`src/rtl/mp_icache_ctrl.sv`:
```
`default_nettype none
// +--------------------------------------------------------------------------+
// | Module   : mp_icache_ctrl                                                |
// | Purpose  : Direct-mapped instruction cache refill/lookup controller.     |
// |            Owns the tag and valid arrays and drives the 1R1W data array  |
// |            (1-cycle registered read). A miss fetches the whole line over |
// |            the memory bus, writes it into the array, then replays the    |
// |            lookup so that the next cycle hits.                           |
// | Ports    : sys_clk/sys_rst   clock, synchronous active-high reset        |
// |            icache_*          fetch-side request / response handshake     |
// |            arr_*             data-array read and write ports             |
// |            mem_*             line-refill memory bus                      |
// |            perf_hit/miss     event counters (ICACHE_PERF_EN only)        |
// | Options  : ICACHE_PERF_EN   adds 32-bit hit/miss counters and ports      |
// | Revision : 1.0  initial release                                          |
// +--------------------------------------------------------------------------+
module mp_icache_ctrl #(
    parameter int INDEX_BITS = 6,
    parameter int OFS_BITS   = 3
) (
    input  logic                           sys_clk,
    input  logic                           sys_rst,
    input  logic                           icache_ack,
    input  logic [29:0]                    icache_addr,
    output logic                           icache_rdy,
    output logic                           icache_vld,
    input  logic                           icache_flush,
    output logic                           arr_rd_en,
    output logic [INDEX_BITS+OFS_BITS-1:0] arr_rd_addr,
    output logic                           arr_wr_en,
    output logic [INDEX_BITS+OFS_BITS-1:0] arr_wr_addr,
    output logic [31:0]                    arr_wr_data,
    output logic                           mem_req,
    output logic [29:0]                    mem_addr,
    input  logic                           mem_gnt,
    input  logic                           mem_rvld,
    input  logic [31:0]                    mem_rdata
`ifdef ICACHE_PERF_EN
    ,
    output logic [31:0]                    perf_hit,
    output logic [31:0]                    perf_miss
`endif
);

    localparam int c_TAG_BITS = 30 - INDEX_BITS - OFS_BITS;
    localparam int c_LINES    = 1 << INDEX_BITS;
    localparam int c_AW       = INDEX_BITS + OFS_BITS;

    localparam logic [1:0] c_S_IDLE   = 2'd0;
    localparam logic [1:0] c_S_REQ    = 2'd1;
    localparam logic [1:0] c_S_FILL   = 2'd2;
    localparam logic [1:0] c_S_REPLAY = 2'd3;

    localparam logic [OFS_BITS-1:0] c_LAST_BEAT = '1;

    logic [1:0]            r_state;
    logic [1:0]            w_state_nxt;
    logic [29:0]           r_la;
    logic                  r_pend;
    logic                  r_flush_pend;
    logic [OFS_BITS-1:0]   r_cnt;
    logic [c_LINES-1:0]    r_valid;
    logic [c_TAG_BITS-1:0] r_tag [c_LINES];

    logic [INDEX_BITS-1:0] w_idx;
    logic [c_TAG_BITS-1:0] w_la_tag;
    logic                  w_hit;
    logic                  w_miss;
    logic                  w_accept;
    logic                  w_beat;
    logic                  w_last_beat;

    assign w_idx       = r_la[OFS_BITS +: INDEX_BITS];
    assign w_la_tag    = r_la[29 -: c_TAG_BITS];
    // r_pend is only ever set while IDLE, so a lookup can only hit there.
    assign w_hit       = r_pend & r_valid[w_idx] & (r_tag[w_idx] == w_la_tag);
    assign w_miss      = (r_state == c_S_IDLE) & r_pend & ~w_hit;
    assign icache_rdy  = (r_state == c_S_IDLE) & ~(r_pend & ~w_hit);
    assign w_accept    = icache_ack & icache_rdy;
    assign w_beat      = (r_state == c_S_FILL) & mem_rvld;
    assign w_last_beat = w_beat & (r_cnt == c_LAST_BEAT);

    assign icache_vld  = w_hit;
    assign arr_wr_en   = w_beat;
    assign arr_wr_addr = {w_idx, r_cnt};
    assign arr_wr_data = mem_rdata;
    assign mem_addr    = {r_la[29:OFS_BITS], {OFS_BITS{1'b0}}};

    always_comb begin
        w_state_nxt = r_state;
        arr_rd_en   = 1'b0;
        arr_rd_addr = icache_addr[c_AW-1:0];
        mem_req     = 1'b0;
        case (r_state)
            c_S_IDLE: begin
                arr_rd_en = w_accept;
                if (w_miss) begin
                    w_state_nxt = c_S_REQ;
                end
            end
            c_S_REQ: begin
                mem_req = 1'b1;
                if (mem_gnt) begin
                    w_state_nxt = c_S_FILL;
                end
            end
            c_S_FILL: begin
                if (w_last_beat) begin
                    w_state_nxt = c_S_REPLAY;
                end
            end
            c_S_REPLAY: begin
                // Re-read the missed word so it is on the array output in
                // the following IDLE cycle, where the lookup now hits.
                arr_rd_en   = 1'b1;
                arr_rd_addr = r_la[c_AW-1:0];
                w_state_nxt = c_S_IDLE;
            end
            default: w_state_nxt = c_S_IDLE;
        endcase
    end

    always_ff @(posedge sys_clk) begin
        if (sys_rst) begin
            r_state      <= c_S_IDLE;
            r_la         <= '0;
            r_pend       <= 1'b0;
            r_flush_pend <= 1'b0;
            r_cnt        <= '0;
            r_valid      <= '0;
        end else begin
            r_state <= w_state_nxt;
            case (r_state)
                c_S_IDLE: begin
                    if (w_miss) begin
                        // The pending lookup is parked during the refill and
                        // re-armed on the way out of REPLAY.
                        r_pend         <= 1'b0;
                        r_valid[w_idx] <= 1'b0;
                    end else if (w_accept) begin
                        r_la   <= icache_addr;
                        r_pend <= 1'b1;
                    end else if (w_hit) begin
                        r_pend <= 1'b0;
                    end
                    // Whole-vector clear overrides any per-line update above.
                    if (icache_flush) begin
                        r_valid <= '0;
                    end
                end
                c_S_REQ: begin
                    if (mem_gnt) begin
                        r_cnt <= '0;
                    end
                end
                c_S_FILL: begin
                    if (w_beat) begin
                        r_cnt <= r_cnt + 1'b1;
                        if (w_last_beat) begin
                            r_valid[w_idx] <= 1'b1;
                        end
                    end
                end
                c_S_REPLAY: begin
                    r_pend       <= 1'b1;
                    r_flush_pend <= 1'b0;
                    // A flush seen during the refill invalidates the freshly
                    // filled line too, so the replayed lookup refetches.
                    if (r_flush_pend | icache_flush) begin
                        r_valid <= '0;
                    end
                end
                default: ;
            endcase
            if (icache_flush && (r_state == c_S_REQ || r_state == c_S_FILL)) begin
                r_flush_pend <= 1'b1;
            end
        end
    end

    // Tag storage needs no reset: a tag is only consulted behind its valid bit.
    always_ff @(posedge sys_clk) begin
        if (!sys_rst && w_last_beat) begin
            r_tag[w_idx] <= w_la_tag;
        end
    end

`ifdef ICACHE_PERF_EN
    logic [31:0] r_perf_hit;
    logic [31:0] r_perf_miss;

    always_ff @(posedge sys_clk) begin
        if (sys_rst) begin
            r_perf_hit  <= '0;
            r_perf_miss <= '0;
        end else begin
            if (w_hit) begin
                r_perf_hit <= r_perf_hit + 32'd1;
            end
            if (w_miss) begin
                r_perf_miss <= r_perf_miss + 32'd1;
            end
        end
    end

    assign perf_hit  = r_perf_hit;
    assign perf_miss = r_perf_miss;
`endif

endmodule
`default_nettype wire

```
`config.mk`:
```
export PLATFORM = ihp-sg13g2
export DESIGN_NAME = mp_icache_ctrl
export DESIGN_NICKNAME = d
export VERILOG_FILES = /design/src/rtl/mp_icache_ctrl.sv
export SDC_FILE = /design/constraint.sdc
export NUM_CORES = 1
export LEC_CHECK = 0
export BUFFER_PORTS_ARGS = -buffer_cell sg13g2_buf_2
export CORE_MARGIN = 22
export CORE_UTILIZATION = 31
export DETAILED_ROUTE_END_ITERATION = 10
export PLACE_DENSITY = 0.42
export SYNTH_ARGS = -nofsm -noshare
export SYNTH_HDL_FRONTEND = slang
export SYNTH_SLANG_ARGS = --single-unit
```
`constraint.sdc`:
```
create_clock -name sys_clk -period 8.1 [get_ports sys_clk]
set_input_delay 2.43 -clock sys_clk [delete_from_list [all_inputs] [get_ports sys_clk]]
set_output_delay 2.43 -clock sys_clk [all_outputs]
set_load 0.03 [all_outputs]
```
### Word level (Yosys, flattened, before mapping)

Memory sizes are Yosys's and may differ from the RTL's. A register that Yosys moved wholly into a read port is not among the register bits.
Index checks and enable logic that the tools add are counted.

| word-level totals | value |
|---|---|
| memories | 1 |
| logic and storage cells | 83 |
| output and inout bits | 85 |
| RAM bits | 1344 |
| register bits | 101 |

| cells by class | value |
|---|---|
| order comparisons | 2 |
| equality and inequality tests | 12 |
| add/sub/neg operators | 1 |
| bitwise gates (word level) | 16 |
| reduce and logical (&&, ||, !) cells | 15 |
| multiplexer cells | 30 |

Memories:

| memory | depth | width | rd ports | clocked after memory_dff | wr ports | RTL line | text |
|---|---|---|---|---|---|---|---|
| r_tag | 64 | 21 | 1 | 1 | 1 | 63 | `logic [c_TAG_BITS-1:0] r_tag [c_LINES];` |

Operator list:

| kind | number |
|---|---|
| $mux W64 | 5 |
| $pmux W64 S3 | 1 |
| $and A64 B64 Y64 | 1 |
| $not A64 Y64 | 1 |
| $or A64 B64 Y64 | 1 |
| $eq A21 B21 Y1 | 1 |
| $mux W6 | 2 |
| $mux W1 | 10 |
| $ne A2 B2 Y1 const B | 5 |
| $and A1 B1 Y1 | 9 |
| $mux W9 | 1 |
| $reduce_and A3 Y1 | 3 |
| $pmux W2 S4 | 1 |
| $lt A6 B7 Y1 const B | 1 |
| $bmux W1 S6 | 1 |
| $demux W1 S6 | 1 |
| $ge A6 B1 Y1 const B | 1 |
| $mux W2 | 3 |
| $mux W3 | 2 |
| $pmux W3 S2 | 1 |
| $reduce_bool A2 Y1 | 3 |
| $reduce_and A5 Y1 | 1 |
| $eq A2 B2 Y1 const B | 2 |
| $ne A4 B4 Y1 const B | 1 |
| other kinds (13) | 18 |

### Longest topological paths before layout

Gate-level depths: netlist of the first run.

| logic depth | value |
|---|---|
| depth in word-level cells | 12 |
| mapped depth | 20 |
| mapped depth without buffers | 11 |

### Least setup slack after synthesis of the first run

OpenSTA, ideal clock, no wires.

| timing | value |
|---|---|
| kind | input to output |
| start point | in icache_ack |
| end point | out arr_rd_en |
| setup slack | 2.725 ns |
| stages | 6 |
| data arrival time | 2.945 ns |
| path buffers | 3 |
| cells stage by stage | and2_1 > buf_4 > nand2_2 > buf_8 > buf_16 > nand2_1 |

| between the ends | value |
|---|---|
| word-level cells in the longest chain between the ends | 2 |

RTL lines:

| element | RTL line | text |
|---|---|---|
| from (decl) | 23 | `input logic icache_ack,` |
| $and A1 B1 Y1 | 79 | `assign w_accept = icache_ack & icache_rdy;` |
| $pmux W1 S2 | 94 | `case (r_state)` |
| to (decl) | 28 | `output logic arr_rd_en,` |

No other way between the ends.

==> results.py, run 1 <==
metrics = {
    "outcome": {
        "status": "finished, violations left",
        "violations": "max-fanout violations",
    },
    "critical_path": {
        "cpPeakStageDelay_ns": 0.46,
        "start_kind": "flip-flop",
        "worstPathRequired_ns": 5.67,
        "end_kind": "primary output",
        "r2r_slack_ns": 2.81,
        "critPathCapture": "arr_rd_en",
        "worst-setup-path-type": "flip-flop to primary output",
        "crit_fanout": 8,
        "worstReg2RegEnd": "r_valid[52]$_SDFFE_PP0P_",
        "crit_buf_inv": 6,
        "crit_family": "buffers and inverters",
        "ff2ff_path_depth": 20,
        "critPathSlowestCell": "o21ai_1",
        "path_depth": 16,
        "crit_chain": "buf_2 -> buf_2 -> buf_1 -> buf_1 -> buf_1 -> o21ai_1 -> mux4_1 -> a221oi_1 -> a22oi_1 -> xor2_1 -> and4_1 -> nand4_1 -> o21ai_1 -> nand2_2 -> nand2_1 -> buf_2",
        "arrival_ns": 4.84,
    },
    "detailed_routing": {
        "ant_nets": 0,
        "drt_iter0_drc": 1993,
        "wirelength_um": 347000,
        "viasPerCell": 6.24,
        "drc": 0,
        "wire_per_inst_um": 49.0,
        "dr.pass1.iters": 5,
        "vias": 44190,
    },
    "clock_network": {
        "tritoncts": "done",
        "cts_buffers": 231,
        "clock-sinks": 1451,
        "cts_setup_buffers": 0,
        "htree_num_levels": 5,
        "ctsResizeCount": 0,
        "clock_path_buffers": 4,
        "cts-root-buf": "buf_16",
        "clk_latency_ns": 0.47,
        "cts_hold_buf": 0,
        "path_clk_slew_ns": 0.03,
    },
    "sta": {
        "max_freq_mhz": 138,
        "min_period_over_period_pct": 89.7,
        "holdWs_ns": 0.283,
        "worstMarginPinSlew_ns": 1.48,
        "tns_ns": 0,
        "final-setup-viol-count": 0,
        "slew_viol_final": 0,
        "finalClockSkew_ns": 0.0160,
        "rsz0062_at_grt": "no",
        "fin_crit_ns": 7.27,
        "slew_headroom_pct": 40.9,
        "drv_fanout": 1,
        "worst_slack_ns": 0.832,
        "final_hold_viol_count": 0,
    },
    "floorplanning": {
        "rows": 170,
        "fp.dieW_um": 689,
        "core_sq_um": 415000,
        "die_h_um": 689,
        "die-area_sq_um": 475000,
        "well_tap_count": 0,
        "ios": 153,
        "start_util_pct": 31.1,
    },
    "placement": {
        "place_ws_ns": 1.32,
        "placedCellCount": 6834,
        "gp_congestion": 0.486,
        "dpl_cell_area_sq_um": 137000,
        "io_buffers": 85,
        "dp_hpwl_um": 266000,
    },
    "synthesis": {
        "synth_top_area_share_pct": 55.1,
        "synth.area.mux_share_pct": 28.7,
        "netlist_area_sq_um": 129000,
        "synth_most_common_cell": "mux2_1",
        "synth_top_flop_cell": "dfrbpq_1",
        "ys.warnings.count": 1,
        "synthXorXnorAreaFrac_pct": 0.292,
        "ys_types": 42,
        "ys_ff_latch": 1451,
        "synth_compound_area_share_pct": 3.87,
        "synth-simple-area-share_pct": 5.45,
        "synth_cells": 5283,
        "synth_top_cell_by_area": "dfrbpq_1",
        "synth_comb_area_leader": "multiplexers",
        "synth_top_cells_by_area": "dfrbpq_1 55%, mux2_1 21%, mux4_1 8.1%",
        "yosys-top-cells-count": "1,460 x mux2_1, 1,451 x dfrbpq_1, 346 x buf_1",
        "post_synth.cell_area_avg_sq_um": 24.4,
        "seq_area_frac_synth_pct": 55.1,
    },
    "layout": {
        "fill_cells": 25378,
        "area_growth_pct": 15.0,
        "final_cells": 7077,
        "nNetsFinal": 7135,
        "final_layout_size_suffix_gt1_share_pct": 5.61,
        "diodes": 0,
        "final_cell_area_sq_um": 148000,
    },
    "grt": {
        "grt_usage_pct": 9.25,
        "grt_pass1_vias": 47584,
        "grt_pass1_wl_um": 470000,
        "grt_max_degree": 17,
        "antenna_found_initial": 9,
        "grt_overflow_total": 0,
    },
    "pwr": {
        "vdd_drop_max_uv": 3160,
        "p_leak_nw": 17500,
        "power_density_nw_per_um2": 119,
    },
    "run": {
        "drv_cap": 0,
    },
    "min_path": {
        "hp-class": "flip-flop to flip-flop",
    },
}
[routing by layer]
| metal | part of all wire (%) | vias up | GRT usage [%] | wire length, um |
|---|---|---|---|---|
| Metal5 | 0.078 | - | 0.0120 | 270 |
| Metal4 | 1.2 | 18 | 0.102 | 4220 |
| Metal3 | 49 | 478 | 16.5 | 169000 |
| Metal2 | 50 | 21262 | 20.7 | 173000 |
| Metal1 | - | 22432 | - | - |
[cell families (layout without fill, tap and decap cells)]
family,after synthesis,in the layout
AO/OA/AOI/OAI,500,500
XOR/XNOR,26,26
buffers and inverters,752,1094
flip-flops,1451,1451
multiplexers,1736,1736
other,2,1454
AND/OR/NAND/NOR,816,816
[worst register-to-register path, delay by kind of cell (launching register included)]
kind            cells  stage delay [ns]
flops               1             0.42
buf+inv            10             2.36
simple gates        2             0.33
mux                 1             0.29
xor+xnor            1             0.15
compound gates      6             1.59
[flip-flops by register name (all words and copies together) (netlist names), named ones only]
signal / flops
r_state: 2
r_cnt: 3
r_valid: 64
r_flush_pend: 1
r_tag: 1344
r_pend: 1
r_la: 30
[layout by cell type (no fill, tap or decap), drive strengths merged]
master / count
or3: 6
mux2: 1460
and3: 1
a22oi: 43
o21ai: 291
or4: 6
tielo: 3
a21oi: 94
a221oi: 61
tiehi: 1451
nand4: 17
dfrbpq: 1451
nand3b: 8
nand2b: 56
nor2b: 83
and2: 32
or2: 39
nand2: 236
inv: 56
nor2: 154
buf: 1038
xnor2: 15
and4: 3
mux4: 276
xor2: 11
nor4: 37
nand3: 85
a21o: 11
nor3: 53
[through the flow]
stage | util (%) | power (mW)
global route | 35.8 | 18.1
CTS | 35.8 | 17.7
global placement | 33.1 | 11.1
detailed placement | 33.1 | 11.1
floorplan | - | 10.7
finish | 35.8 | 17.7
[area by class of cell]
class | count | area, sq um | area share (%)
multi-input combinational | 3078 | 49400 | 33.3
clock inverter | 1 | 7.26 | 0.00489
timing repair buffer | 796 | 6050 | 4.08
sequential | 1451 | 71100 | 47.9
clock buffer | 242 | 11000 | 7.38
tie | 1454 | 10600 | 7.11
inverter | 55 | 321 | 0.216
[worst min-delay path by stage]
stage                                       start                       to  cells past startpoint
after floorplan            r_tag[13][6]$_DFFE_PP_   r_tag[13][6]$_DFFE_PP_                      2
after global placement      r_tag[6][9]$_DFFE_PP_    r_tag[6][9]$_DFFE_PP_                      2
after detailed placement   r_tag[53][6]$_DFFE_PP_   r_tag[53][6]$_DFFE_PP_                      2
after CTS                  r_tag[43][9]$_DFFE_PP_   r_tag[43][9]$_DFFE_PP_                      2
after global routing        r_tag[3][6]$_DFFE_PP_    r_tag[3][6]$_DFFE_PP_                      2
final                     r_tag[29][16]$_DFFE_PP_  r_tag[29][16]$_DFFE_PP_                      2
[report_power, final]
| group | switching [mW] | total [mW] | internal, mW |
|---|---|---|---|
| registers | 0.0418 | 9.77 | 9.73 |
| logic | 0.725 | 1.20 | 0.472 |
| clock network | 2.35 | 6.70 | 4.34 |
Note: power is estimated with default switching activity, not from simulation.
==> inputs of run 2 (changes only) <==
==> constraint.sdc (replaced) <==
create_clock -name sys_clk -period 8.1 [get_ports sys_clk]
set_input_delay 0 -clock sys_clk [delete_from_list [all_inputs] [get_ports sys_clk]]
set_output_delay 0 -clock sys_clk [all_outputs]
set_load 0.03 [all_outputs]
==> run 2 against run 1 <==
Against the previous run:
- the flow still finishes with violations (max-fanout violations)
- clock power about the same
- sequential share of layout area fell by 0.30 points
- count of clock-buffer cells in the layout unchanged
==> results.py, run 2 (same netlist as run 1, synthesis figures left out) <==
metrics = {
    "sta": {
        "worstMarginPinSlew_ns": 1.78,
        "min_period_over_period_pct": 72.3,
        "final_hold_viol_count": 0,
        "final-setup-viol-count": 0,
        "rsz0062_at_grt": "no",
        "slew_headroom_pct": 29.1,
        "slew_viol_final": 0,
        "max_freq_mhz": 171,
        "drv_fanout": 2,
        "tns_ns": 0,
        "finalClockSkew_ns": 0.0123,
        "fin_crit_ns": 5.86,
    },
    "layout": {
        "regMostFlops": "r_tag",
        "reg_top3": "r_tag x1344, r_valid x64, r_la x30",
        "final_cell_mix": "1,460 x mux2_1, 1,451 x dfrbpq_1, 1,451 x tiehi",
        "final_cell_area_sq_um": 149000,
        "area_growth_pct": 15.7,
        "final_common_cell": "mux2_1",
        "nNetsFinal": 7192,
        "largest_reg_flops": 1344,
        "fill_cells": 25374,
        "final_layout_size_suffix_gt1_share_pct": 5.03,
    },
    "placement": {
        "io_buffers": 85,
        "dpl_cell_area_sq_um": 137000,
        "gp_congestion": 0.483,
        "dp_hpwl_um": 262000,
    },
    "clock_network": {
        "path_clk_slew_ns": 0.02,
        "htree_num_levels": 5,
        "tritoncts": "done",
        "clock-sinks": 1451,
        "clock_path_buffers": 4,
        "clk_latency_ns": 0.47,
        "cts_buffers": 231,
        "cts-root-buf": "buf_16",
    },
    "outcome": {
        "status": "finished, violations left",
        "violations": "max-fanout violations",
    },
    "run": {
        "drv_cap": 0,
    },
    "grt": {
        "grt_pass1_vias": 48058,
        "grt_pass1_wl_um": 465000,
        "grt_max_degree": 17,
        "grt_overflow_total": 0,
        "grt_usage_pct": 9.12,
        "antenna_found_initial": 9,
    },
    "detailed_routing": {
        "vias": 44077,
        "wirelength_um": 342000,
        "wl_metal2_um": 168000,
        "top_layer": "Metal5",
        "drt_iter0_drc": 1932,
        "drc": 0,
        "viasPerCell": 6.18,
        "dr.pass1.iters": 5,
        "wire_per_inst_um": 47.9,
        "ant_nets": 0,
        "metal3WireLength_um": 167000,
        "wl_metal4_um": 6020,
    },
    "min_path": {
        "holdPathStages": 0,
        "hp-start": "mem_rdata[4]",
        "worstHoldEndpoint": "arr_wr_data[4]",
        "hp-class": "primary input to primary output",
    },
    "floorplanning": {
        "start_util_pct": 31.1,
        "core_sq_um": 415000,
        "well_tap_count": 0,
        "die_h_um": 689,
        "fp.dieW_um": 689,
        "die-area_sq_um": 475000,
        "rows": 170,
        "ios": 153,
    },
    "pwr": {
        "power.total_mw": 17.7,
        "p_leak_nw": 17500,
        "vdd_drop_max_uv": 2450,
        "power_density_nw_per_um2": 118,
    },
    "critical_path": {
        "end_kind": "flip-flop",
        "ff2ff_path_depth": 19,
        "crit_fanout": 7,
        "arrival_ns": 6.20,
        "r2r_slack_ns": 2.24,
        "worst-setup-path-type": "flip-flop to flip-flop",
        "start_kind": "flip-flop",
        "worstPathRequired_ns": 8.44,
    },
}
run 2: worst max path at each step:
stage | from | end | slack (ns) | cells after the start
after floorplan | flip-flop | flip-flop | 5.80 | 18
after global placement | flip-flop | r_valid[56]$_SDFFE_PP0P_ | 2.56 | 21
after detailed placement | flip-flop | r_valid[56]$_SDFFE_PP0P_ | 2.58 | 21
after CTS | flip-flop | flip-flop | 2.24 | 21
after global routing | flip-flop | flip-flop | 1.90 | 21
final | flip-flop | flip-flop | 2.24 | 19
run 2: timing repair:
action,in CTS,in global routing
gates resized for setup,0,0
hold buffers,64,0
setup buffers,0,0
endpoints found under the hold margin,84,0
run 2: metal layers:
metal	track usage, %	vias up
Metal1	-	22548
Metal2	20.3	20950
Metal3	16.3	566
Metal4	0.194	13
Metal5	0	-
run 2: through the flow:
step,hold slack [ns],std cells,setup slack [ns],util [%]
finish,0.0000246,7135,2.24,36.0
detailed placement,0.000120,6827,2.58,33.1
global route,0.000205,7133,1.90,36.0
global placement,0.000120,6827,2.56,33.1
floorplan,0.109,6735,5.80,-
CTS,0.000120,7133,2.24,36.0
run 2: cell type report:
type	count	area [sq um]	area share [%]
tie cells	1454	10600	7.07
flip-flops and latches	1451	71100	47.6
inverters	55	321	0.215
clock buffers	242	11000	7.35
diodes	2	10.9	0.00729
repair buffers	853	6940	4.65
multi-input cells	3078	49400	33.1
run 2: worst max-delay path, stage by stage, from the launching register on:
cell           delay (ns)
dfrbpq_1             0.39
buf_1                0.28
buf_1                0.18
buf_1                0.34
buf_1                0.38
mux4_1               0.26
mux2_1               0.12
o21ai_1              0.07
nor4_1               0.94
o21ai_1              0.20
a221oi_1             0.18
and4_1               0.22
nand4_1              0.14
o21ai_1              0.62
buf_1                0.27
buf_1                0.18
nand3_1              0.10
dlygate4sd3_1        0.39
a21oi_1              0.06
dlygate4sd3_1        0.38
run 2: power breakdown:
| part | switching [mW] | total (mW) | internal [mW] |
|---|---|---|---|
| Sequential | 0.0413 | 9.77 | 9.73 |
| Combinational | 0.715 | 1.20 | 0.488 |
| Clock | 2.34 | 6.71 | 4.35 |
==> inputs of run 3 (changes only) <==
==> constraint.sdc (replaced) <==
create_clock -name sys_clk -period 5.8 [get_ports sys_clk]
set_input_delay 0 -clock sys_clk [delete_from_list [all_inputs] [get_ports sys_clk]]
set_output_delay 0 -clock sys_clk [all_outputs]
set_load 0.03 [all_outputs]
==> run 3 against run 2 <==
Against the previous run:
- the flow still finishes with violations (max-fanout violations)
- global-route usage is 0.19 points higher
- non-clock buffer count is 24 higher
- die area stayed put
- worst hold slack stayed put
- clock power is 40% higher
- cell area is 0.15% higher
- flip-flop and latch count stayed put
- largest power group unchanged
- highest routed layer unchanged
==> results.py, run 3 (same netlist as run 1, synthesis figures left out) <==
metrics = {
    "floorplanning": {
        "ios": 153,
        "die-area_sq_um": 475000,
        "fp.dieW_um": 689,
        "well_tap_count": 0,
        "core_sq_um": 415000,
        "die_h_um": 689,
        "start_util_pct": 31.1,
        "rows": 170,
    },
    "placement": {
        "io_buffers": 85,
        "gp_congestion": 0.488,
        "dp_hpwl_um": 267000,
        "placedCellCount": 6855,
        "dpl_cell_area_sq_um": 138000,
    },
    "layout": {
        "area_growth_pct": 15.8,
        "fill_cells": 25393,
        "reg_top3": "r_tag x1344, r_valid x64, r_la x30",
        "largest_reg_flops": 1344,
        "fin_util_pct": 36.1,
        "regMostFlops": "r_tag",
        "final_cells": 7159,
        "final_cell_mix": "1,460 x mux2_1, 1,451 x dfrbpq_1, 1,451 x tiehi",
        "final_cell_area_sq_um": 150000,
        "nNetsFinal": 7216,
        "final_layout_size_suffix_gt1_share_pct": 5.55,
        "final_common_cell": "mux2_1",
    },
    "critical_path": {
        "worstReg2RegEnd": "r_la[1]$_SDFFE_PP0P_",
        "r2r_slack_ns": 0.72,
        "crit_fanout": 8,
        "worst-setup-path-type": "flip-flop to flip-flop",
        "arrival_ns": 5.42,
        "end_kind": "flip-flop",
        "worstPathRequired_ns": 6.14,
        "ff2ff_path_depth": 17,
        "start_kind": "flip-flop",
    },
    "detailed_routing": {
        "wl_metal2_um": 172000,
        "wire_per_inst_um": 48.7,
        "drc": 0,
        "metal3WireLength_um": 172000,
        "dr.pass1.iters": 5,
        "ant_nets": 0,
        "drt_iter0_drc": 2046,
        "wirelength_um": 348000,
        "viasPerCell": 6.18,
        "vias": 44208,
        "wl_metal4_um": 4470,
    },
    "clock_network": {
        "cts_buffers": 231,
        "clock-sinks": 1451,
        "clk_latency_ns": 0.46,
        "clock_path_buffers": 4,
        "ctsResizeCount": 0,
        "tritoncts": "done",
        "cts-root-buf": "buf_16",
        "path_clk_slew_ns": 0.02,
        "htree_num_levels": 5,
    },
    "pwr": {
        "vdd_drop_max_uv": 5440,
        "p_leak_nw": 17400,
        "power_density_nw_per_um2": 165,
    },
    "min_path": {
        "hp-start": "mem_rdata[4]",
        "hp-class": "primary input to primary output",
        "worstHoldEndpoint": "arr_wr_data[4]",
        "holdPathStages": 0,
    },
    "grt": {
        "grt_pass1_vias": 48259,
        "grt_max_degree": 17,
        "antenna_found_initial": 10,
        "grt_usage_pct": 9.31,
        "grt_overflow_total": 0,
        "grt_pass1_wl_um": 473000,
    },
    "sta": {
        "final_hold_viol_count": 0,
        "slew_headroom_pct": 35.8,
        "drv_fanout": 1,
        "final-setup-viol-count": 0,
        "min_period_over_period_pct": 87.6,
        "tns_ns": 0,
        "slew_viol_final": 0,
        "rsz0062_at_grt": "no",
        "finalClockSkew_ns": 0.0120,
        "holdWs_ns": 0.0000246,
        "fin_crit_ns": 5.08,
        "worstMarginPinSlew_ns": 1.61,
        "max_freq_mhz": 197,
    },
    "outcome": {
        "violations": "max-fanout violations",
        "status": "finished, violations left",
    },
    "run": {
        "drv_cap": 0,
    },
}
==> run 3: cell count changes in the layout (fill, tap and decap cells not counted), sizes merged <==
cell | before | now
dlygate4sd3 | 64 | 60
buf | 1031 | 1059
==> run 3: final cells by class <==
type                            instances  area [sq um]  share of cell area (%)
Antenna cell                            2          10.9                 0.00728
Sequential cell                      1451         71100                    47.5
Clock buffer                          242         11000                    7.34
Timing Repair Buffer                  877          7170                    4.79
Tie cell                             1454         10600                    7.06
Inverter                               55           321                   0.215
Multi-Input combinational cell       3078         49400                    33.0
==> run 3: what timing repair did <==
item,4_1_cts,5_1_grt
setup buffers,0,0
hold buffers,60,0
hold endpoints to repair,70,0
setup endpoints to repair,0,0
==> run 3: power breakdown <==
group	internal, mW	total (mW)	switching [mW]
Combinational	0.684	1.69	1.01
Sequential	13.6	13.6	0.0580
Clock	6.07	9.37	3.28
==> run 3: worst max path at each step <==
stage,startpoint,end,slack [ns],cells past startpoint
floorplan,flip-flop,flip-flop,3.50,18
global placement,flip-flop,r_la[27]$_SDFFE_PP0P_,0.82,19
CTS,flip-flop,arr_rd_en,0.44,19
global route,flip-flop,arr_rd_en,0.12,19
finish,flip-flop,r_la[1]$_SDFFE_PP0P_,0.72,17
detailed placement,flip-flop,r_la[28]$_SDFFE_PP0P_,0.84,19
==> run 3: worst max-delay path: stages (launching register included) <==
cell	delay, ns
dfrbpq_1	0.45
buf_2	0.26
buf_1	0.38
buf_1	0.24
buf_1	0.24
mux4_1	0.26
nor4_1	0.06
or4_1	0.37
a221oi_1	0.32
nand4_1	0.33
nor4_2	0.24
nand4_1	0.13
o21ai_1	0.37
buf_1	0.31
nand2_2	0.28
buf_4	0.18
mux2_1	0.13
dlygate4sd3_1	0.38
==> run 3: routing by layer <==
layer | track usage, % | vias up | part of all wire [%]
Metal1 | - | 22602 | -
Metal2 | 20.6 | 21122 | 49
Metal3 | 16.7 | 480 | 49
Metal4 | 0.106 | 4 | 1.3
Metal5 | 0.0353 | - | 0.10
==> run 3: stage by stage <==
stage	setup WS (ns)	power, mW
after floorplan	3.50	15.0
after global placement	0.823	15.4
after detailed placement	0.841	15.4
after CTS	0.441	24.8
after global routing	0.120	25.3
final	0.720	24.7
